File: config.mk
export PLATFORM = ihp-sg13g2
export DESIGN_NAME = l1_mem_arbiter
export DESIGN_NICKNAME = d
export VERILOG_FILES = /design/src/rtl/l1_mem_arbiter.sv
export SDC_FILE = /design/constraint.sdc
export NUM_CORES = 1
export LEC_CHECK = 0
export BUFFER_PORTS_ARGS = -buffer_cell sg13g2_buf_2
export CORE_MARGIN = 25
export CORE_UTILIZATION = 24
export CTS_CLUSTER_SIZE = 8
export DETAILED_ROUTE_END_ITERATION = 7
export MAX_ROUTING_LAYER = Metal4
export SLEW_MARGIN = 0
export SYNTH_ARGS = -nofsm -noshare
export SYNTH_HDL_FRONTEND = slang
export SYNTH_SLANG_ARGS = --single-unit
File: constraint.sdc
create_clock -name clk_i -period 2.1 [get_ports clk_i]
set_input_delay 0.105 -clock clk_i [delete_from_list [all_inputs] [get_ports clk_i]]
set_output_delay 0.105 -clock clk_i [all_outputs]
set_load 0.005 [all_outputs]
File: src/rtl/l1_mem_arbiter.sv
// l1_mem_arbiter: round-robin arbiter between I$ refills and D$ accesses
// onto a single memory port, one transaction outstanding at a time.
module l1_mem_arbiter #(
  parameter int unsigned BURST_LEN = 4
) (
  input  logic        clk_i,
  input  logic        rst_ni,
  input  logic        flush_i,
  input  logic        ic_req_i,
  input  logic [31:0] ic_addr_i,
  output logic        ic_gnt_o,
  output logic        ic_rvalid_o,
  output logic        ic_rlast_o,
  output logic [31:0] ic_rdata_o,
  input  logic        dc_req_i,
  input  logic        dc_we_i,
  input  logic [31:0] dc_addr_i,
  input  logic [31:0] dc_wdata_i,
  output logic        dc_gnt_o,
  output logic        dc_rvalid_o,
  output logic        dc_rlast_o,
  output logic [31:0] dc_rdata_o,
  output logic        mem_req_o,
  output logic        mem_we_o,
  output logic [31:0] mem_addr_o,
  output logic [31:0] mem_wdata_o,
  input  logic        mem_gnt_i,
  input  logic        mem_rvalid_i,
  input  logic [31:0] mem_rdata_i
);

  localparam int unsigned CNT_W = (BURST_LEN > 1) ? $clog2(BURST_LEN) : 1;
  localparam logic OWN_IC = 1'b0;
  localparam logic OWN_DC = 1'b1;

  typedef enum logic [1:0] {
    IDLE = 2'd0,
    REQ  = 2'd1,
    DATA = 2'd2
  } state_e;

  state_e             state_q, state_d;
  logic               owner_q;
  logic               last_owner_q;
  logic               we_q;
  logic               discard_q;
  logic [31:0]        addr_q;
  logic [31:0]        wdata_q;
  logic [CNT_W-1:0]   cnt_q;

  logic               ic_elig;
  logic               dc_elig;
  logic               sel_valid;
  logic               sel_owner;
  logic               last_beat;
  logic               ic_cancel;

  // Round-robin pick; a flushing I$ is not eligible this cycle
  always_comb begin
    ic_elig   = ic_req_i & ~flush_i;
    dc_elig   = dc_req_i;
    sel_valid = ic_elig | dc_elig;
    if (ic_elig && dc_elig) begin
      sel_owner = (last_owner_q == OWN_IC) ? OWN_DC : OWN_IC;
    end else begin
      sel_owner = dc_elig ? OWN_DC : OWN_IC;
    end
  end

  // A write completes on its first beat; a read on beat BURST_LEN-1
  assign last_beat = we_q | (cnt_q == CNT_W'(BURST_LEN - 1));

  // I$-facing pulses are hidden once the I$ transaction is flushed
  assign ic_cancel = (owner_q == OWN_IC) & (discard_q | flush_i);

  // State register
  always_ff @(posedge clk_i or negedge rst_ni) begin
    if (!rst_ni) begin
      state_q <= IDLE;
    end else begin
      state_q <= state_d;
    end
  end

  // Next-state logic
  always_comb begin
    state_d = state_q;
    case (state_q)
      IDLE:    if (sel_valid) state_d = REQ;
      REQ:     if (mem_gnt_i) state_d = DATA;
      DATA:    if (mem_rvalid_i && last_beat) state_d = IDLE;
      default: state_d = IDLE;
    endcase
  end

  // Transaction context: owner, request fields, beat count, discard
  always_ff @(posedge clk_i or negedge rst_ni) begin
    if (!rst_ni) begin
      owner_q      <= OWN_IC;
      last_owner_q <= OWN_IC;
      we_q         <= 1'b0;
      discard_q    <= 1'b0;
      addr_q       <= 32'd0;
      wdata_q      <= 32'd0;
      cnt_q        <= '0;
    end else begin
      case (state_q)
        IDLE: begin
          discard_q <= 1'b0;
          if (sel_valid) begin
            owner_q      <= sel_owner;
            last_owner_q <= sel_owner;
            cnt_q        <= '0;
            if (sel_owner == OWN_DC) begin
              we_q    <= dc_we_i;
              addr_q  <= dc_addr_i;
              wdata_q <= dc_wdata_i;
            end else begin
              we_q    <= 1'b0;
              addr_q  <= ic_addr_i;
              wdata_q <= 32'd0;
            end
          end
        end
        REQ: begin
          if (flush_i && owner_q == OWN_IC) discard_q <= 1'b1;
        end
        DATA: begin
          if (flush_i && owner_q == OWN_IC) discard_q <= 1'b1;
          if (mem_rvalid_i && !we_q) cnt_q <= cnt_q + CNT_W'(1);
        end
        default: begin
          discard_q <= 1'b0;
        end
      endcase
    end
  end

  // Output decode: memory request from state, responses passed through
  always_comb begin
    mem_req_o   = 1'b0;
    mem_we_o    = 1'b0;
    mem_addr_o  = 32'd0;
    mem_wdata_o = 32'd0;
    ic_gnt_o    = 1'b0;
    ic_rvalid_o = 1'b0;
    ic_rlast_o  = 1'b0;
    ic_rdata_o  = 32'd0;
    dc_gnt_o    = 1'b0;
    dc_rvalid_o = 1'b0;
    dc_rlast_o  = 1'b0;
    dc_rdata_o  = 32'd0;
    case (state_q)
      REQ: begin
        mem_req_o   = 1'b1;
        mem_we_o    = we_q;
        mem_addr_o  = addr_q;
        mem_wdata_o = wdata_q;
        if (mem_gnt_i) begin
          dc_gnt_o = (owner_q == OWN_DC);
          ic_gnt_o = (owner_q == OWN_IC) & ~ic_cancel;
        end
      end
      DATA: begin
        if (mem_rvalid_i) begin
          if (owner_q == OWN_DC) begin
            dc_rvalid_o = 1'b1;
            dc_rlast_o  = last_beat;
            dc_rdata_o  = we_q ? 32'd0 : mem_rdata_i;
          end else if (!ic_cancel) begin
            ic_rvalid_o = 1'b1;
            ic_rlast_o  = last_beat;
            ic_rdata_o  = mem_rdata_i;
          end
        end
      end
      default: begin
        mem_req_o = 1'b0;
      end
    endcase
  end

endmodule
==> metrics.md, run 1 <==
| Metric | Value |
|---|---|
| Leakage dissipation | 1.19 uW |
| Dominant cell type by area after synthesis | sg13g2_dfrbpq_1 |
| Most instantiated library cell after synthesis | sg13g2_and2_1 |
| List of cells traversed by the critical path | nor2b_2 > nand3_1 > nor2_2 > buf_1 > buf_1 > and2_1 > buf_2 |
| Number of H-tree branching levels | 4 |
| Global-route wire length before repair | 36100 um |
| Pins over their fanout limit | 1 |
| Max Buffers Root-to-Sink | 2 |
| Clock power frac | 0.260 |
| Clock sink count | 71 |
| Violation count after the first detailed-route iteration | 312 |
| Flip-flop cell with the highest count after synthesis | sg13g2_dfrbpq_1 |
| Yosys warning count | 1 |
| Flop and latch count out of synthesis | 71 |
| Register-to-Register Setup Slack | 0.71 ns |
| Share of synthesized area spent on multiplexers | 0 |
| CTS hold repair buffers | 66 |
| Critical Path AT | 1.56 ns |
| Synth top area cells | sg13g2_dfrbpq_1 48%, sg13g2_and2_1 13%, sg13g2_nand2_1 7.2% |
| Die boundary width | 223 um |
| GRT Total Usage | 0.0910 |
| Buf/Inv on CP | 3 |
| Synth-to-Final Area Change | 60.9% |
| Most used cell, CP | sg13g2_buf_1 |
| Pwr dens | 541 mW/mm^2 |
| Antenna violations before repair | 0 |
| Detailed-router iteration count before antenna repair | 4 |
| Final RePlAce weighted congestion | 0.728 |
| Xor-xnor portion of the synthesized cell area | 0 |
| Total area of multi-input combinational cells | 0.00287 mm^2 |
| Worst min-delay path category | in -> reg |
| Grt ovf | 0 |
| Unique masters post-synth | 22 |
| Area fraction in and, or, nand and nor cells after synthesis | 0.255 |
| Cells after Synth | 508 |
| Core area | 0.0293 mm^2 |
| Number of nets at the end of the flow | 1029 |
| Setup repair after global routing missed its margin | no |
| Post-CTS setup buffers | 0 |
| Post-route clock period utilization | 0.792 |
| Crit path max fanout | 8 |
| Inserted Diodes | 0 |
| Vias in the first global route | 4787 |
| Critical path data required time | 2.00 ns |
| Switching Fraction | 0.259 |
| Dpl cells | 807 |
| Peak supply drop | 0.00525 V |
| Initial standard-cell utilization of the core | 0.245 |
| Startpoint kind of the worst setup timing path | flop |
| Post-DP HPWL | 20500 um |
| Die Span Y | 223 um |
| Area of placed instances | 0.00967 mm^2 |
| Post-CTS resize count | 0 |
| Sequential-to-total area share from yosys stat | 0.484 |
| Share of cells above drive strength 1 | 0.328 |
| CTS root buffer | sg13g2_buf_8 |
| Top cells by instance count after synthesis | 99 x sg13g2_and2_1, 71 x sg13g2_dfrbpq_1, 71 x sg13g2_nand2_1, 69 x sg13g2_inv_1, 41 x sg13g2_o21ai_1 |
| Max-cap violations | 0 |
| Area enclosed by the die boundary | 0.0497 mm^2 |
| Overall power after layout | 6250 uW |
| Worst clock skew on the final layout | 0.00225 ns |
| Vias per std cell | 5.03 |
| FMAX | 601 MHz |
| Clk Latency, worst-skew pair | 0.29 ns |
| Filler cell count in the final layout | 1883 |
| TAP cells | 0 |
| Total area of sequential cells | 0.00348 mm^2 |
| Final setup viols | 0 |
| Filler-free cell count of the finished design | 900 |
| Share of total power in combinational logic | 0.289 |
| Clock buffer count from CTS | 17 |
| Total Wirelength | 25000 um |
| Total net switching power | 1620 uW |
| Post-detailed-route count of antenna-violating nets | 0 |
| Sequential fraction of design power | 0.452 |
| Post-detailed-route wirelength per cell | 27.8 um |
| Endpoint kind of the worst setup timing path | output port |
| Clock transition at the registers of the reported paths | 0.03 ns |
| Result of the run | finished with violations |
| Worst-case headroom to the max-slew limit | 0.901 |
| Dominant combinational cell family by area after synthesis | simple AND/OR/NAND/NOR gates |
| Row cnt | 45 |
| Maximum number of pins on one net before global-route repair | 17 |
| Residual DRC count | 0 |
| Hold violation count in the final report | 0 |
| Summed area of non-filler cells in the final layout | 0.0116 mm^2 |
| Violated checks | fanout limit |
| Worst-margin pin slew | 0.249 ns |
| Total via count in the routed design | 4529 |
| TritonCTS clock tree | built |
| Complex-gate fraction of the synthesized area | 0.144 |
| Post-layout util | 0.394 |
| Max stage delay on crit path | 0.23 ns |
| Critical path type | reg -> out |
| Number of placed I/O pins | 272 |
| Yosys top cell area share | 0.484 |
| IO buf count | 271 |
| Standard cell with the maximum stage delay on the critical path | sg13g2_dfrbpq_1 |
| Internal Power | 4630 uW |
| Cell class contributing the biggest share of worst-path delay | simple AND/OR/NAND/NOR gates |
| Crit path time final | 1.66 ns |
| Total nets after synthesis | 644 |
| Final Slew Violations | 0 |
| Final-layout setup total negative slack | 0 ns |
| Post-synthesis cell area | 0.00719 mm^2 |
| Post-Syn Area per Cell | 14.1 um^2 |
[placed cells by master (no fill, tap or decap)]
| master | netlist | final |
|---|---|---|
| sg13g2_buf_2 | 18 | 275 |
| sg13g2_and2_1 | 99 | 99 |
| sg13g2_inv_1 | 69 | 78 |
| sg13g2_nand2_1 | 71 | 71 |
| sg13g2_dfrbpq_1 | 71 | 71 |
| sg13g2_dlygate4sd3_1 | 0 | 67 |
| sg13g2_buf_1 | 10 | 61 |
| sg13g2_o21ai_1 | 41 | 41 |
| sg13g2_nor2_1 | 36 | 36 |
| sg13g2_a21oi_1 | 35 | 35 |
| sg13g2_a22oi_1 | 32 | 32 |
| sg13g2_buf_16 | 1 | 16 |
| sg13g2_nor2b_1 | 4 | 4 |
| sg13g2_nor4_1 | 3 | 3 |
| sg13g2_nand3_1 | 2 | 2 |
| sg13g2_nand2b_1 | 2 | 2 |
| sg13g2_nor3_1 | 2 | 2 |
| sg13g2_nor2b_2 | 1 | 1 |
| sg13g2_nor2_2 | 1 | 1 |
| sg13g2_inv_2 | 1 | 1 |
| sg13g2_nand3b_1 | 1 | 1 |
| sg13g2_buf_8 | 6 | 1 |
[worst min-delay path, stage by stage]
cell and delay (ns):
sg13g2_buf_2 0.06, sg13g2_a21oi_1 0.06, sg13g2_a22oi_1 0.05
[power groups by stage]
stage | clock network [uW] | logic (uW) | registers [uW]
2_1_floorplan | 0 | 997 | 2790
3_3_place_gp | 0 | 1720 | 2840
3_5_place_dp | 0 | 1750 | 2830
4_1_cts | 1650 | 1830 | 2830
5_1_grt | 1710 | 2070 | 2870
6_report | 1620 | 1800 | 2820
[path summary, 6_finish.rpt]
check                      cells past startpoint     startpoint            end
max                                            7     state_q[1]  dc_rdata_o[8]
min                                            3  dc_addr_i[19]     addr_q[19]
max reg2reg                                    7     state_q[0]     addr_q[31]
min reg2reg                                    2     wdata_q[4]     wdata_q[4]
max in group asynchronous                      4         rst_ni    wdata_q[19]
min in group asynchronous                      1         rst_ni     addr_q[11]
[per-stage QoR]
step,setup WS (ns),hold slack [ns]
2_1_floorplan,1.17,0.187
3_3_place_gp,0.718,0.264
5_1_grt,0.232,0.000138
6_report,0.437,0.0159
3_5_place_dp,0.729,0.268
4_1_cts,0.397,0.000288
[metal layers]
metal | routed length [um] | up-vias | track usage
Metal4 | 1130 | 0 | 0.00125
Metal1 | - | 2431 | -
Metal5 | 0 | - | -
Metal3 | 10100 | 99 | 0.0940
Metal2 | 13800 | 1999 | 0.177
[flip-flops by register name (all words and copies together) (netlist names)]
register	flops
addr_q	32
wdata_q	32
cnt_q	2
state_q	2
discard_q	1
last_owner_q	1
we_q	1
[kinds of logic after synthesis]
kind of cell	Yosys count
compound gates	108
buf+inv	107
flops	71
simple gates	222
[layout make-up]
class,count,share of cell area
repair buffers,403,0.349
flip-flops and latches,71,0.301
multi-input cells,330,0.248
clock buffers,17,0.0648
inverters,70,0.0331
clock inverters,9,0.00424
Note: power is estimated with default switching activity, not from simulation.
==> run 2: changes to the inputs <==
==> constraint.sdc (replaced) <==
create_clock -name clk_i -period 1.42 [get_ports clk_i]
set_input_delay 0.071 -clock clk_i [delete_from_list [all_inputs] [get_ports clk_i]]
set_output_delay 0.071 -clock clk_i [all_outputs]
set_load 0.005 [all_outputs]
==> run 2 against run 1 <==
  * The flow still finishes with violations (fanout limit)
  * Setup slack got worse by 0.38 ns
  * Non-clock buffer count increased by 43
  * Global-route usage increased by 0.28 points
  * Final area increased by 5.9%
==> metrics.md, run 2 (synthesized netlist as in run 1, its figures left out) <==
| Metric | Value |
|---|---|
| Result of the run | finished with violations |
| Violated checks | fanout limit |
| Post-route clock period utilization | 0.963 |
| Post-detailed-route count of antenna-violating nets | 0 |
| Worst clock skew on the final layout | 0.00373 ns |
| Final-layout setup total negative slack | 0 ns |
| Startpoint of the most critical hold path | dc_addr_i[4] |
| Smallest setup slack after layout | 0.0530 ns |
| FMAX | 732 MHz |
| Area enclosed by the die boundary | 0.0497 mm^2 |
| IO buf count | 271 |
| Register-to-Register Setup Slack | 0.11 ns |
| Clock transition at the registers of the reported paths | 0.03 ns |
| Total via count in the routed design | 4791 |
| Endpoint kind of the worst setup timing path | flop |
| Inserted Diodes | 0 |
| Critical path data required time | 1.59 ns |
| Internal Power | 6990 uW |
| Clk Latency, worst-skew pair | 0.29 ns |
| CTS root buffer | sg13g2_buf_8 |
| Post-detailed-route wirelength per cell | 27.9 um |
| Die Span Y | 223 um |
| Capturing point of the worst reg2reg path | addr_q[12] |
| Row cnt | 45 |
| Critical path type | in -> reg |
| R2R depth | 7 |
| Number of H-tree branching levels | 4 |
| Maximum number of pins on one net before global-route repair | 17 |
| Critical Path AT | 1.54 ns |
| Post-DP HPWL | 20900 um |
| Top library cells by usage in the layout, fill and taps aside | 287 x sg13g2_buf_2, 98 x sg13g2_and2_1, 96 x sg13g2_dlygate4sd3_1 |
| Share of cells above drive strength 1 | 0.337 |
| Max Buffers Root-to-Sink | 2 |
| Clock sink count | 71 |
| List of cells traversed by the critical path | dlygate4sd3_1 > buf_2 > nand3b_1 > and2_2 > buf_2 > a21oi_1 > a22oi_1 > dlygate4sd3_1 |
| Vias per std cell | 5.08 |
| Dpl cells | 814 |
| Hold violation count in the final report | 0 |
| Standard cell with the maximum stage delay on the critical path | sg13g2_dlygate4sd3_1 |
| Biggest registers after layout | addr_q x32, wdata_q x32 |
| Final RePlAce weighted congestion | 0.733 |
| TritonCTS clock tree | built |
| Crit path time final | 1.37 ns |
| Peak supply drop | 0.00842 V |
| Commonest non-fill, non-tap cell in the layout | sg13g2_buf_2 |
| Max stage delay on crit path | 0.39 ns |
| Global-route wire length before repair | 37100 um |
| Die boundary width | 223 um |
| Worst-case hold slack | 0.0192 ns |
| Filler-free cell count of the finished design | 943 |
| Vias in the first global route | 4969 |
| Clock buffer count from CTS | 17 |
| GRT Total Usage | 0.0938 |
| Total net switching power | 2510 uW |
| Worst hold path cell count | 3 |
| Final setup viols | 0 |
| Final Slew Violations | 0 |
| Worst min-delay path category | in -> reg |
| Destination of the worst hold path | addr_q[4] |
| Worst-margin pin slew | 0.406 ns |
| Leakage dissipation | 1.17 uW |
| Sequential fraction of design power | 0.443 |
| Worst r2r src | state_q[0] |
| Total Wirelength | 26300 um |
| Max-cap violations | 0 |
| Core area | 0.0293 mm^2 |
| Clock power frac | 0.255 |
| Setup Slack @ Placement | 0.209 ns |
| Residual DRC count | 0 |
| Synth-to-Final Area Change | 70.4% |
| Worst-case headroom to the max-slew limit | 0.838 |
| Startpoint kind of the worst setup timing path | primary input |
| Crit path max fanout | 5 |
| Grt ovf | 0 |
| Share of total power in combinational logic | 0.302 |
| TAP cells | 0 |
| Number of placed I/O pins | 272 |
| Post-layout util | 0.418 |
| Switching Fraction | 0.264 |
| Detailed-router iteration count before antenna repair | 4 |
| Initial standard-cell utilization of the core | 0.245 |
| Number of nets at the end of the flow | 1072 |
| Pwr dens | 776 mW/mm^2 |
| Violation count after the first detailed-route iteration | 302 |
| Antenna violations before repair | 0 |
| Pins over their fanout limit | 1 |
| Setup repair after global routing missed its margin | yes |
==> run 2: final cells by class <==
cell class / instances / area, um^2
inverter: 70 / 383
multi-input combinational: 330 / 2890
sequential: 71 / 3480
clock buffer: 17 / 749
timing repair buffer: 446 / 4690
clock inverter: 9 / 49.0
fill: 1817 / 17100
==> run 2: worst max path at each step <==
stage | start | endpoint | depth (start not counted)
6_report | flush_i | addr_q[12] | 8
5_1_grt | flush_i | addr_q[12] | 9
4_1_cts | flush_i | addr_q[12] | 8
3_5_place_dp | state_q[0] | wdata_q[3] | 7
3_3_place_gp | state_q[1] | dc_rdata_o[6] | 6
2_1_floorplan | state_q[0] | addr_q[10] | 7
==> run 2: through the flow <==
stage	power, uW	area [um^2]
global route	10000	12200
detailed placement	6850	9790
finish	9500	12200
CTS	9520	12200
floorplan	5600	7190
global placement	6810	9790
==> run 2: repair_timing <==
| item | CTS | global route |
|---|---|---|
| gates resized for setup | 5 | 11 |
| hold endpoints to repair | 69 | 0 |
| setup endpoints to repair | 50 | 113 |
| hold buffers | 96 | 0 |
| pin swaps | 1 | 3 |
| setup buffers | 3 | 5 |
| cloned | 0 | 0 |
==> run 2: power groups by stage <==
stage	Combinational [uW]	Clock, uW	Sequential [uW]
after floorplan	1470	0	4120
after global placement	2600	0	4210
after detailed placement	2650	0	4210
after CTS	2840	2480	4200
after global routing	3210	2570	4260
final	2870	2430	4200
==> run 2: routing by layer <==
metal	up-vias	global-route usage	wire length [um]
Metal4	0	0.00349	729
Metal2	2185	0.181	14800
Metal5	-	-	0
Metal1	2520	-	-
Metal3	86	0.0963	10800
==> run 2: critical path, delay by kind of cell <==
| kind | cells | cell delay [ns] |
|---|---|---|
| AO/OA/AOI/OAI | 2 | 0.14 |
| buffers and inverters | 4 | 0.97 |
| AND/OR/NAND/NOR | 2 | 0.37 |
